`config.mk`:
```
export PLATFORM = asap7
export DESIGN_NAME = imem_loader
export DESIGN_NICKNAME = d
export VERILOG_FILES = /design/src/rtl/imem_loader.sv
export SDC_FILE = /design/constraint.sdc
export NUM_CORES = 1
export LEC_CHECK = 0
export BUFFER_PORTS_ARGS = -buffer_cell BUFx2_ASAP7_75t_R
export CAP_MARGIN = 30
export CORE_ASPECT_RATIO = 0.9
export CORE_MARGIN = 1
export CORE_UTILIZATION = 50
export CORNER = BC
export DETAILED_ROUTE_END_ITERATION = 10
export PLACE_DENSITY_LB_ADDON = 0.3
export SLEW_MARGIN = 20
export SYNTH_ARGS = -nofsm -noshare
export SYNTH_HDL_FRONTEND = slang
export SYNTH_SLANG_ARGS = --single-unit
```
`constraint.sdc`:
```
# times in ps, capacitances in fF
create_clock -name clk -period 365 [get_ports clk]
set_input_delay 36.5 -clock clk [delete_from_list [all_inputs] [get_ports clk]]
set_output_delay 36.5 -clock clk [all_outputs]
set_load 0.5 [all_outputs]
```
`src/rtl/imem_loader.sv`:
```
// Instruction-memory program loader: receives a length-prefixed big-endian byte stream,
// writes the words, verifies a byte checksum, zero-fills the remainder, then releases the CPU.
module imem_loader #(
    parameter int unsigned ADDR_W = 8
) (
    input  logic              clk,
    input  logic              reset,
    input  logic              start,
    input  logic [7:0]        rx_data,
    input  logic              rx_valid,
    output logic              rx_ready,
    output logic              imem_we,
    output logic [ADDR_W-1:0] imem_addr,
    output logic [31:0]       imem_wdata,
    output logic              cpu_reset,
    output logic              busy,
    output logic              done,
    output logic              error
);

    localparam int unsigned     Depth    = 1 << ADDR_W;
    localparam logic [ADDR_W:0] DepthCnt = (ADDR_W + 1)'(Depth);
    localparam logic [ADDR_W:0] LastAddr = (ADDR_W + 1)'(Depth - 1);

    localparam logic [2:0] StIdle  = 3'd0;
    localparam logic [2:0] StLenHi = 3'd1;
    localparam logic [2:0] StLenLo = 3'd2;
    localparam logic [2:0] StData  = 3'd3;
    localparam logic [2:0] StCsum  = 3'd4;
    localparam logic [2:0] StClear = 3'd5;
    localparam logic [2:0] StDone  = 3'd6;
    localparam logic [2:0] StError = 3'd7;

    logic [2:0]        state_q, state_d;
    logic [7:0]        len_hi_q, len_hi_d;
    logic [ADDR_W:0]   n_q, n_d;
    logic [ADDR_W:0]   cnt_q, cnt_d;
    logic [1:0]        bcnt_q, bcnt_d;
    logic [31:0]       asm_q, asm_d;
    logic [7:0]        csum_q, csum_d;

    logic              rx_ready_q, rx_ready_d;
    logic              imem_we_q, imem_we_d;
    logic [ADDR_W-1:0] imem_addr_q, imem_addr_d;
    logic [31:0]       imem_wdata_q, imem_wdata_d;
    logic              cpu_reset_q, cpu_reset_d;
    logic              busy_q, busy_d;
    logic              done_q, done_d;
    logic              error_q, error_d;

    logic              accept;
    logic [15:0]       len_new;
    logic [31:0]       word_new;
    logic [ADDR_W:0]   cnt_inc;

    assign accept   = rx_valid & rx_ready_q;
    assign len_new  = {len_hi_q, rx_data};
    assign word_new = {asm_q[23:0], rx_data};
    assign cnt_inc  = cnt_q + 1'b1;

    always_comb begin
        state_d      = state_q;
        len_hi_d     = len_hi_q;
        n_d          = n_q;
        cnt_d        = cnt_q;
        bcnt_d       = bcnt_q;
        asm_d        = asm_q;
        csum_d       = csum_q;
        imem_we_d    = 1'b0;
        imem_addr_d  = imem_addr_q;
        imem_wdata_d = imem_wdata_q;
        cpu_reset_d  = cpu_reset_q;
        busy_d       = busy_q;
        done_d       = done_q;
        error_d      = error_q;

        case (state_q)
            StIdle, StDone, StError: begin
                if (start) begin
                    state_d     = StLenHi;
                    busy_d      = 1'b1;
                    done_d      = 1'b0;
                    error_d     = 1'b0;
                    cpu_reset_d = 1'b1;
                    cnt_d       = '0;
                    bcnt_d      = '0;
                    csum_d      = '0;
                end
            end
            StLenHi: begin
                if (accept) begin
                    len_hi_d = rx_data;
                    state_d  = StLenLo;
                end
            end
            StLenLo: begin
                if (accept) begin
                    if (len_new == 16'd0 || 32'(len_new) > Depth) begin
                        state_d = StError;
                        busy_d  = 1'b0;
                        error_d = 1'b1;
                    end else begin
                        n_d     = len_new[ADDR_W:0];
                        state_d = StData;
                    end
                end
            end
            StData: begin
                if (accept) begin
                    asm_d  = word_new;
                    csum_d = csum_q + rx_data;
                    bcnt_d = bcnt_q + 2'd1;
                    if (bcnt_q == 2'd3) begin
                        imem_we_d    = 1'b1;
                        imem_addr_d  = cnt_q[ADDR_W-1:0];
                        imem_wdata_d = word_new;
                        cnt_d        = cnt_inc;
                        if (cnt_inc == n_q) begin
                            state_d = StCsum;
                        end
                    end
                end
            end
            StCsum: begin
                if (accept) begin
                    if (rx_data != csum_q) begin
                        state_d = StError;
                        busy_d  = 1'b0;
                        error_d = 1'b1;
                    end else if (n_q == DepthCnt) begin
                        state_d     = StDone;
                        busy_d      = 1'b0;
                        done_d      = 1'b1;
                        cpu_reset_d = 1'b0;
                    end else begin
                        // First zero-fill write goes out alongside entry to CLEAR.
                        state_d      = StClear;
                        cnt_d        = n_q;
                        imem_we_d    = 1'b1;
                        imem_addr_d  = n_q[ADDR_W-1:0];
                        imem_wdata_d = '0;
                    end
                end
            end
            StClear: begin
                // cnt_q is the address whose write is on the outputs this cycle.
                if (cnt_q == LastAddr) begin
                    state_d     = StDone;
                    busy_d      = 1'b0;
                    done_d      = 1'b1;
                    cpu_reset_d = 1'b0;
                end else begin
                    cnt_d        = cnt_inc;
                    imem_we_d    = 1'b1;
                    imem_addr_d  = cnt_inc[ADDR_W-1:0];
                    imem_wdata_d = '0;
                end
            end
            default: begin
                state_d = StIdle;
            end
        endcase

        rx_ready_d = (state_d == StLenHi) || (state_d == StLenLo) ||
                     (state_d == StData)  || (state_d == StCsum);
    end

    always_ff @(posedge clk or negedge reset) begin
        if (!reset) begin
            state_q      <= StIdle;
            len_hi_q     <= '0;
            n_q          <= '0;
            cnt_q        <= '0;
            bcnt_q       <= '0;
            asm_q        <= '0;
            csum_q       <= '0;
            rx_ready_q   <= 1'b0;
            imem_we_q    <= 1'b0;
            imem_addr_q  <= '0;
            imem_wdata_q <= '0;
            cpu_reset_q  <= 1'b1;
            busy_q       <= 1'b0;
            done_q       <= 1'b0;
            error_q      <= 1'b0;
        end else begin
            state_q      <= state_d;
            len_hi_q     <= len_hi_d;
            n_q          <= n_d;
            cnt_q        <= cnt_d;
            bcnt_q       <= bcnt_d;
            asm_q        <= asm_d;
            csum_q       <= csum_d;
            rx_ready_q   <= rx_ready_d;
            imem_we_q    <= imem_we_d;
            imem_addr_q  <= imem_addr_d;
            imem_wdata_q <= imem_wdata_d;
            cpu_reset_q  <= cpu_reset_d;
            busy_q       <= busy_d;
            done_q       <= done_d;
            error_q      <= error_d;
        end
    end

    assign rx_ready   = rx_ready_q;
    assign imem_we    = imem_we_q;
    assign imem_addr  = imem_addr_q;
    assign imem_wdata = imem_wdata_q;
    assign cpu_reset  = cpu_reset_q;
    assign busy       = busy_q;
    assign done       = done_q;
    assign error      = error_q;

endmodule

```
======== After elaboration in Yosys (flattened, before gate mapping) ========
Index checks and enable logic that the tools add are counted.
word-level totals
  word-level logic and storage cells ...... 141
  bits in registers ....................... 109
  output and inout bits ................... 46
operators by class
  multiplexer cells ....................... 69
  magnitude comparators ................... 1
  reduce and logical (&&, ||, !) cells .... 22
  $add $sub $neg .......................... 3
  equal/unequal tests ..................... 29
  bitwise operators ....................... 2
operators by type and width
  kind                   count
  $mux W32               6
  $pmux W32 S3           1
  $mux W8                8
  $mux W9                7
  $pmux W9 S4            1
  $mux W3                9
  $mux W1                24
  $ne A2 B2 Y1 const B   12
  $pmux W8 S3            1
  $pmux W3 S6            1
  $gt A16 B9 Y1 const B  1
  $logic_not A16 Y1      1
  $pmux W8 S2            1
  $eq A3 B3 Y1 const B   5
  $reduce_and A7 Y1      2
  $eq A3 B2 Y1 const B   4
  $pmux W1 S3            4
  $reduce_and A6 Y1      2
  $add A9 B1 Y9 const B  1
  $eq A9 B8 Y1 const B   1
  $eq A9 B9 Y1           1
  $eq A9 B9 Y1 const B   1
  $reduce_bool A3 Y1     3
  $add A8 B8 Y8          1
  18 further kinds       28

======== Longest topological paths before layout ========
Gate-level depths: netlist of the first run.
  word-level depth ........................ 10
  depth in mapped cells ................... 13

======== Worst setup path after synthesis of the first run ========
OpenSTA, ideal clock, no wires.
  path type ............................... register to register
  start ................................... register csum_q[0]
  end ..................................... register csum_q[7]
  setup slack ............................. 85.7 ps
  path buffers ............................ 0
  clock period less this slack ............ 279.3 ps
  arrival ................................. 264.6 ps
  stages on the path, launching flop included .. 14
  library setup time ...................... 14.7 ps
  cell sequence ........................... DFFASRHQNx1 > INVx1 > AND2x2 > MAJx2 > MAJx2 > FAx1 > INVx1 > FAx1 > INVx1 > FAx1 > FAx1 > XNOR2x2 > AO21x1 > OA21x2
on the way
  cells in the longest elaborated chain, start to end .. 3
RTL lines
  item                      line  RTL
  start: declaration        40    logic [7:0] csum_q, csum_d;
  start signal: assignment  192   csum_q <= csum_d;
  $add A8 B8 Y8             111   csum_d = csum_q + rx_data;
  $mux W8                   109   if (accept) begin
  $pmux W8 S2               77    case (state_q)
No other way between the ends. The select of a mux whose other input is x is not followed.
A chain may end at the register's enable or synchronous reset.

======== Worst setup path after layout of the first run ========
  start ................................... register cnt_q[2]
  end ..................................... register imem_wdata_q[4] (netlist: imem_wdata[4])
on the way
  cells in the longest elaborated chain, start to end .. 3
RTL lines
  item                                line  RTL
  start: declaration                  37    logic [ADDR_W:0] cnt_q, cnt_d;
  start signal: assignment            189   cnt_q <= cnt_d;
  $eq A9 B8 Y1                        147   if (cnt_q == LastAddr) begin
  $ne A2 B2 Y1 (no source line)       -
  $reduce_and A7 Y1 (no source line)  -
  end signal: assignment              196   imem_wdata_q <= imem_wdata_d;
  end: declaration                    45    logic [31:0] imem_wdata_q, imem_wdata_d;
No other way between the ends.

==> results.sh, run 1 <==
export IMPL_io_pins=58
export IMPL_endpoint_kind="flip-flop"
export IMPL_die_w_um=16.2
export IMPL_ys_seq_area_frac=0.457
export IMPL_first_pass_iters=4
export IMPL_r2r_slack_ps=34
export IMPL_power_frac_comb=0.552
export IMPL_hold_class="primary input to flip-flop"
export IMPL_critPathMaxFanout=19
export IMPL_clk_pin_slew_ps=25
export IMPL_final_max_slew_viol_count=0
export IMPL_critPathMaxStageDelay_ps=63
export IMPL_ant_nets=0
export IMPL_grt_overflow=0
export IMPL_core_um2=176
export IMPL_syn_to_final_growth_pct=12.1
export IMPL_clkSinkCount=109
export IMPL_intPower_mw=1.37
export IMPL_hold_path_end="len_hi_q[6]"
export IMPL_drc=0
export IMPL_initialDrtViolationCount=167
export IMPL_track_usage=0.0943
export IMPL_drt_wl_total_um=1820
export IMPL_worstReg2RegEnd="imem_wdata[4]"
export IMPL_ys_flop_type="DFFASRHQNx1"
export IMPL_finClkSkew_ps=4.62
export IMPL_crit_chain="OR5x1, OR5x1, OAI22x1, AO221x2, INVx2, BUFx3, AND3x1, AO21x2"
export IMPL_ys_ff_latch=109
export IMPL_grt_max_degree=109
export IMPL_final_hold_violation_count=0
export IMPL_post_cts_resized=0
export IMPL_final_util=0.577
export IMPL_syn_instance_count=621
export IMPL_syn_area_per_cell_um2=0.146
export IMPL_rows=46
export IMPL_tightest_slew_ps=180
export IMPL_detail_route_wl_per_cell_um=2.12
export IMPL_crit_path_frequent_cell="OR5x1"
export IMPL_cts_tree="built"
export IMPL_initial_core_util=0.515
export IMPL_synthesis_area_um2=90.5
export IMPL_via_count=6303
export IMPL_critPathKind="flip-flop to flip-flop"
export IMPL_gp_congestion=0.596
export IMPL_place_hpwl_um=1300
export IMPL_p_seq_frac=0.342
export IMPL_n_antenna_cell=0
export IMPL_clock_latency_ps=53
export IMPL_fin_crit_ps=331
export IMPL_rr_worst_depth=8
export IMPL_setup_viol=0
export IMPL_crit_required_ps=413
export IMPL_outcome="finished clean"
export IMPL_nets=782
export IMPL_synthArstFlopShare=1.00
export IMPL_grt_pass1_wl_um=2880
export IMPL_min_path_cells=2
export IMPL_h_tree_depth=3
export IMPL_maxCapViolCount=0
export IMPL_die_area_um2=239
export IMPL_crit_path_start_kind="flip-flop"
export IMPL_rsz0062_at_grt="false"
export IMPL_power_density_mw_per_mm2=23400
export IMPL_clockPowerShare=0.106
export IMPL_r2r_start="cnt_q[2]"
export IMPL_synth_cell_type_count=40
export IMPL_first_global_vias=5661
export IMPL_period_share=0.907
export IMPL_switching_share=0.423
export IMPL_final_cell_mix="DFFASRHQNx1 (109), TIEHIx1 (109), INVx1 (79)"
export IMPL_timing_setup_tns_ps=0
export IMPL_numCtsBuffers=9
export IMPL_max_freq_mhz=3020
export IMPL_postCtsSetupBuffers=0
export IMPL_drive_gt1_frac=0.253
export IMPL_cts_max_path_buffers=2
export IMPL_ir_drop_mv=5.04
export IMPL_cpMaxStageDelayCell="DFFASRHQNx1"
export IMPL_root_buffer="BUFx4"
export IMPL_min_from="rx_data[6]"
export IMPL_p_sw_mw=1.00
export IMPL_p_leak_nw=49.4
export IMPL_ys_warn_count=1
export IMPL_viasPerCell=7.31
export IMPL_arrival_ps=379
export IMPL_io_buffers=57
export IMPL_die_h_um=14.8
export IMPL_relSlewSlack=0.437
==> flip-flops by register name (all words and copies together), names as in the netlist, 2 cells and up <==
signal / cells
imem_addr: 8
bcnt_q: 2
csum_q: 8
n_q: 9
state_q: 3
len_hi_q: 8
imem_wdata: 32
cnt_q: 9
asm_q: 24
==> critical path, delay by kind of cell, from the launching register on <==
kind / cells / cell delay (ps)
buf+inv: 2 / 64
compound gates: 3 / 71
simple gates: 3 / 122
flops: 1 / 63
==> layer usage <==
metal  GRT usage  vias to the layer above  wire, um
M1             -                     2264         -
M3         0.185                      479       882
M4        0.0317                       54       231
M2         0.224                     3506       658
M7             0                        -         0
M6             0                        0         0
M5        0.0218                        0        51
==> what timing repair did <==
action,4_1_cts,5_1_grt
endpoints found under the hold margin,1,0
hold buffers,3,0
setup endpoints to repair,0,0
==> cell usage after synthesis, types with 2 or more instances <==
master / n / share of area
AND2x2: 12 / 0.012
AND3x1: 30 / 0.029
AND4x1: 11 / 0.012
AND5x1: 3 / 0.0039
AO21x1: 48 / 0.046
AO21x2: 7 / 0.0079
AO221x1: 5 / 0.0081
AO32x1: 6 / 0.0077
AOI21x1: 25 / 0.032
BUFx2: 32 / 0.026
BUFx3: 8 / 0.0077
BUFx4f: 2 / 0.0026
BUFx6f: 3 / 0.0048
DFFASRHQNx1: 109 / 0.46
FAx1: 5 / 0.011
INVx1: 79 / 0.038
MAJx2: 4 / 0.0058
NAND2x1: 36 / 0.035
NAND3x1: 2 / 0.0035
NOR2x1: 19 / 0.018
NOR3x1: 4 / 0.0071
OA211x2: 10 / 0.013
OA21x2: 26 / 0.029
OA33x2: 3 / 0.0048
OAI21x1: 33 / 0.043
OAI22x1: 4 / 0.0064
OR2x2: 7 / 0.0068
OR3x1: 34 / 0.033
OR4x1: 7 / 0.0079
OR5x1: 4 / 0.0052
XNOR2x2: 24 / 0.043
XOR2x2: 11 / 0.019
==> how the worst max path moves through the flow <==
stage               from            end  depth (start not counted)
6_report        cnt_q[2]  imem_wdata[4]                          8
5_1_grt         cnt_q[1]  imem_wdata[4]                          8
4_1_cts         cnt_q[2]  imem_wdata[5]                          8
3_5_place_dp    cnt_q[2]  imem_wdata[5]                          8
3_3_place_gp    cnt_q[2]  imem_wdata[6]                          8
2_1_floorplan  csum_q[0]      csum_q[7]                         13
==> cell families after synthesis <==
family,count (synthesis),share of synthesized area
fa+ha+maj,9,0.0171
buf+inv,126,0.0827
compound gates,172,0.208
other cells,1,0.000483
flops,109,0.457
simple gates,169,0.173
xor+xnor,35,0.0620
==> power by group through the flow <==
| stage | registers [mW] | logic (mW) | clock network, mW |
|---|---|---|---|
| after floorplan | 0.778 | 1.19 | 0 |
| after global placement | 0.822 | 1.29 | 0 |
| after detailed placement | 0.825 | 1.30 | 0 |
| after CTS | 0.811 | 1.31 | 0.253 |
| after global routing | 0.823 | 1.37 | 0.265 |
| final | 0.811 | 1.31 | 0.251 |
==> area by class of cell <==
cell class | count | area, um2
Clock buffer | 9 | 0.919
Clock inverter | 7 | 1.15
Fill cell | 955 | 74.3
Inverter | 80 | 3.51
Multi-Input combinational cell | 385 | 41.6
Sequential cell | 109 | 41.3
Tap cell | 92 | 2.68
Tie cell | 109 | 4.77
Timing Repair Buffer | 71 | 5.39
==> per-stage QoR <==
step                instances  area (um2)  setup slack, ps  hold slack [ps]  power (mW)
finish                    862         101             34.1             5.36        2.37
global route              862         101             28.1             2.89        2.45
CTS                       862         101             38.4             4.48        2.37
detailed placement        843        99.1             43.9             30.3        2.13
global placement          843        99.1             49.0             30.2        2.11
floorplan                 729        95.2             85.7             10.7        1.97
(Power assumes the default switching activity.)
==> run 2, diff against run 1 <==
MAX_ROUTING_LAYER = M5   (was unset)
==> results.sh, run 2 (synthesis results as in run 1) <==
export IMPL_outcome="finished clean"
export IMPL_relSlewSlack=0.154
export IMPL_power_density_mw_per_mm2=23400
export IMPL_wl_m3_um=893
export IMPL_track_usage=0.124
export IMPL_clock_latency_ps=52
export IMPL_setup_viol=0
export IMPL_initialDrtViolationCount=180
export IMPL_drt_m2_wl_um=699
export IMPL_ant_nets=0
export IMPL_numCtsBuffers=9
export IMPL_die_h_um=14.8
export IMPL_via_count=6327
export IMPL_detail_route_wl_per_cell_um=2.13
export IMPL_ir_drop_mv=5.42
export IMPL_dp_cells=843
export IMPL_n_antenna_cell=0
export IMPL_critPathMaxFanout=19
export IMPL_critPathMaxStageDelay_ps=63
export IMPL_core_um2=176
export IMPL_gp_congestion=0.647
export IMPL_highest_layer="M5"
export IMPL_first_global_vias=5630
export IMPL_rsz0062_at_grt="false"
export IMPL_clkSinkCount=109
export IMPL_crit_path_frequent_cell="OR5x1"
export IMPL_instances_no_fill=862
export IMPL_m4_length_um=189
export IMPL_nets=782
export IMPL_crit_path_start_kind="flip-flop"
export IMPL_total_power_mw=2.37
export IMPL_final_cell_mix="DFFASRHQNx1 (109), TIEHIx1 (109), INVx1 (79)"
export IMPL_clk_pin_slew_ps=26
export IMPL_die_w_um=16.2
export IMPL_timing_setup_tns_ps=0
export IMPL_tightest_slew_ps=271
export IMPL_cts_tree="built"
export IMPL_maxCapViolCount=0
export IMPL_largest_register_ff_count=32
export IMPL_syn_to_final_growth_pct=12.3
export IMPL_final_hold_violation_count=0
export IMPL_max_freq_mhz=3000
export IMPL_critPathKind="flip-flop to flip-flop"
export IMPL_finClkSkew_ps=4.71
export IMPL_grt_pass1_wl_um=2910
export IMPL_cts_max_path_buffers=2
export IMPL_cpMaxStageDelayCell="DFFASRHQNx1"
export IMPL_drive_gt1_frac=0.253
export IMPL_p_leak_nw=49.4
export IMPL_io_buffers=57
export IMPL_fin_crit_ps=333
export IMPL_arrival_ps=381
export IMPL_crit_chain="OR5x1, OR5x1, OAI22x1, AO221x2, INVx2, BUFx3, AND3x1, AO21x2"
export IMPL_endpoint_kind="flip-flop"
export IMPL_die_area_um2=239
export IMPL_root_buffer="BUFx4"
export IMPL_rows=46
export IMPL_place_hpwl_um=1300
export IMPL_drc=0
export IMPL_period_share=0.912
export IMPL_postCtsSetupBuffers=0
export IMPL_grt_overflow=0
export IMPL_grt_max_degree=109
export IMPL_initial_core_util=0.515
export IMPL_first_pass_iters=4
export IMPL_h_tree_depth=3
export IMPL_viasPerCell=7.34
export IMPL_crit_required_ps=413
export IMPL_io_pins=58
export IMPL_hold_class="primary input to flip-flop"
export IMPL_drt_wl_total_um=1840
export IMPL_final_max_slew_viol_count=0
[run 2: cell types whose count changed in the layout (fill, tap and decap cells not counted)]
cell / previous run / this run
INVx3: 0 / 1
INVx4: 2 / 1
CKINVDCx5p33: 0 / 1
INVx5: 3 / 2
[run 2: final cells by class]
| class | count | area, um2 |
|---|---|---|
| Tap cell | 92 | 2.68 |
| Sequential cell | 109 | 41.3 |
| Clock buffer | 9 | 0.919 |
| Tie cell | 109 | 4.77 |
| Timing Repair Buffer | 71 | 5.39 |
| Fill cell | 955 | 74.1 |
| Clock inverter | 7 | 1.36 |
| Multi-Input combinational cell | 385 | 41.6 |
| Inverter | 80 | 3.51 |
[run 2: final timing paths]
check / slack, ps / startpoint / cells past startpoint / endpoint
worst max register to register: 32 / cnt_q[2] / 8 / imem_wdata[5]
worst min-delay path: 6 / rx_data[6] / 2 / len_hi_q[6]
max in group asynchronous: 260 / reset / 4 / imem_wdata[30]
worst min register to register: 38 / imem_wdata[30] / 1 / imem_wdata[30]
min in group asynchronous: 9 / reset / 4 / done
worst max-delay path: 32 / cnt_q[2] / 8 / imem_wdata[5]
[run 2: per-layer routing]
| layer | global-route usage | vias up |
|---|---|---|
| M1 | - | 2262 |
| M2 | 0.233 | 3570 |
| M3 | 0.189 | 443 |
| M4 | 0.0226 | 52 |
| M5 | 0.0236 | 0 |
| M6 | - | 0 |
| M7 | - | - |
[run 2: critical path, delay by kind of cell, from the launching register on]
| kind | cells | cell delay [ps] |
|---|---|---|
| AND/OR/NAND/NOR | 3 | 122 |
| AO/OA/AOI/OAI | 3 | 70 |
| buffers and inverters | 2 | 63 |
| flip-flops | 1 | 63 |
[run 2: through the flow]
step            util  setup WS [ps]  instance area, um2  hold WS, ps
5_1_grt        0.578           27.1                 102         2.95
3_3_place_gp   0.564           48.9                99.1         30.2
6_report       0.578           32.0                 102         6.18
3_5_place_dp   0.564           42.3                99.1         30.3
4_1_cts        0.578           37.6                 102         4.48
2_1_floorplan      -           85.7                95.2         10.7
[run 2: where the power goes]
group	internal (mW)	switching [mW]	leakage (nW)
sequential	0.657	0.155	12.7
combinational	0.635	0.676	35.4
clock	0.0779	0.174	1.31
total	1.37	1.00	49.4
[run 2: timing repair]
item / in CTS / in global routing
endpoints found under the hold margin: 1 / 0
hold buffers: 3 / 0
resized for setup: 0 / 0
==> run 3, diff against run 2 <==
RECOVER_POWER = 25   (was unset)
==> results.sh, run 3 (synthesis results as in run 1) <==
export IMPL_outcome="complete, but fails checks"
export IMPL_violations="max-capacitance violations, max-slew violations"
export IMPL_setup_viol=0
export IMPL_tightest_slew_ps=433
export IMPL_clock_latency_ps=52
export IMPL_hold_path_end="len_hi_q[6]"
export IMPL_grt_overflow=0
export IMPL_worstReg2RegEnd="imem_wdata[5]"
export IMPL_cts_tree="built"
export IMPL_die_w_um=16.2
export IMPL_crit_path_start_kind="flip-flop"
export IMPL_rr_worst_depth=8
export IMPL_drt_wl_total_um=1840
export IMPL_core_um2=176
export IMPL_instances_no_fill=862
export IMPL_crit_chain="OR5x1, OR5x1, OAI22x1, AO221x2, INVx2, BUFx3, AND3x1, AO21x2"
export IMPL_final_max_slew_viol_count=109
export IMPL_crit_required_ps=413
export IMPL_critPathTopFamily="simple AND/OR/NAND/NOR gates"
export IMPL_io_buffers=57
export IMPL_fin_crit_ps=333
export IMPL_relSlewSlack=-0.354
export IMPL_rsz0062_at_grt="false"
export IMPL_wl_m3_um=893
export IMPL_first_global_vias=5630
export IMPL_rows=46
export IMPL_dp_cells=843
export IMPL_cts_max_path_buffers=2
export IMPL_max_freq_mhz=3000
export IMPL_initialDrtViolationCount=180
export IMPL_nets=782
export IMPL_final_cell_mix="DFFASRHQNx1 (109), TIEHIx1 (109), INVx1 (79)"
export IMPL_min_path_cells=2
export IMPL_largest_register_ff_count=32
export IMPL_hold_buffers=3
export IMPL_viasPerCell=7.34
export IMPL_detail_route_wl_per_cell_um=2.13
export IMPL_numCtsBuffers=9
export IMPL_gp_congestion=0.647
export IMPL_finClkSkew_ps=4.71
export IMPL_hold_class="primary input to flip-flop"
export IMPL_r2r_start="cnt_q[2]"
export IMPL_die_h_um=14.8
export IMPL_drt_m2_wl_um=700
export IMPL_syn_to_final_growth_pct=12.2
export IMPL_arrival_ps=381
export IMPL_cp_num_buf_inv=2
export IMPL_path_depth=8
export IMPL_io_pins=58
export IMPL_ir_drop_mv=5.42
export IMPL_post_cts_resized=0
export IMPL_via_count=6330
export IMPL_maxCapViolCount=1
export IMPL_die_area_um2=239
export IMPL_drc=0
export IMPL_critPathMaxFanout=19
export IMPL_track_usage=0.124
export IMPL_first_pass_iters=4
export IMPL_cpMaxStageDelayCell="DFFASRHQNx1"
export IMPL_crit_path_frequent_cell="OR5x1"
export IMPL_clk_pin_slew_ps=26
export IMPL_initial_core_util=0.515
export IMPL_m4_length_um=189
export IMPL_h_tree_depth=3
export IMPL_period_share=0.912
export IMPL_min_from="rx_data[6]"
export IMPL_root_buffer="BUFx4"
export IMPL_timing_setup_tns_ps=0
export IMPL_clkSinkCount=109
export IMPL_critPathMaxStageDelay_ps=63
export IMPL_p_leak_nw=49.3
export IMPL_postCtsSetupBuffers=0
export IMPL_endpoint_kind="flip-flop"
export IMPL_fin_hold_ws_ps=6.18
export IMPL_final_hold_violation_count=0
export IMPL_ant_nets=0
export IMPL_drive_gt1_frac=0.253
export IMPL_grt_max_degree=109
export IMPL_grt_pass1_wl_um=2910
export IMPL_power_density_mw_per_mm2=23400
export IMPL_total_power_mw=2.38
export IMPL_critPathKind="flip-flop to flip-flop"
export IMPL_r2r_slack_ps=32
export IMPL_n_antenna_cell=0
export IMPL_place_hpwl_um=1300
-- run 3: cell types whose count changed in the layout (fill, tap and decap cells not counted) --
cell,before,now
BUFx6f,1,0
BUFx2,60,61
-- run 3: per-stage QoR --
stage / setup slack (ps) / util / instance area [um2]
floorplan: 85.7 / - / 95.2
global placement: 48.9 / 0.564 / 99.1
detailed placement: 42.3 / 0.564 / 99.1
CTS: 37.6 / 0.578 / 102
global route: 27.1 / 0.578 / 102
finish: 32.0 / 0.578 / 102
-- run 3: metal layers --
layer  track usage  part of all wire
M3           0.189              0.49
M5          0.0236             0.028
M2           0.233              0.38
M4          0.0226              0.10
M6               -                 0
M7               -                 0
-- run 3: how the worst max path moves through the flow --
stage / from / endpoint / slack, ps
2_1_floorplan: csum_q[0] / csum_q[7] / 86
3_3_place_gp: cnt_q[2] / imem_wdata[6] / 49
3_5_place_dp: cnt_q[2] / imem_wdata[5] / 42
4_1_cts: cnt_q[2] / imem_wdata[5] / 38
5_1_grt: cnt_q[1] / imem_wdata[4] / 27
6_report: cnt_q[2] / imem_wdata[5] / 32
-- run 3: area by class of cell --
type / count / area [um2]
well taps: 92 / 2.68
repair buffers: 71 / 5.32
flip-flops and latches: 109 / 41.3
tie cells: 109 / 4.77
inverters: 80 / 3.51
fillers: 957 / 74.2
clock inverters: 7 / 1.36
clock buffers: 9 / 0.919
multi-input cells: 385 / 41.6
-- run 3: power by group --
part	total [mW]	internal [mW]	leakage, nW	switching (mW)
clock	0.252	0.0779	1.31	0.174
combinational	1.31	0.635	35.3	0.675
sequential	0.814	0.659	12.7	0.155
-- run 3: worst reg2reg max path, stage delays in order (launching register included) --
cell         delay (ps)
DFFASRHQNx1          63
OR5x1                57
OR5x1                48
OAI22x1              15
AO221x2              38
INVx2                33
BUFx3                34
AND3x1               23
AO21x2               18
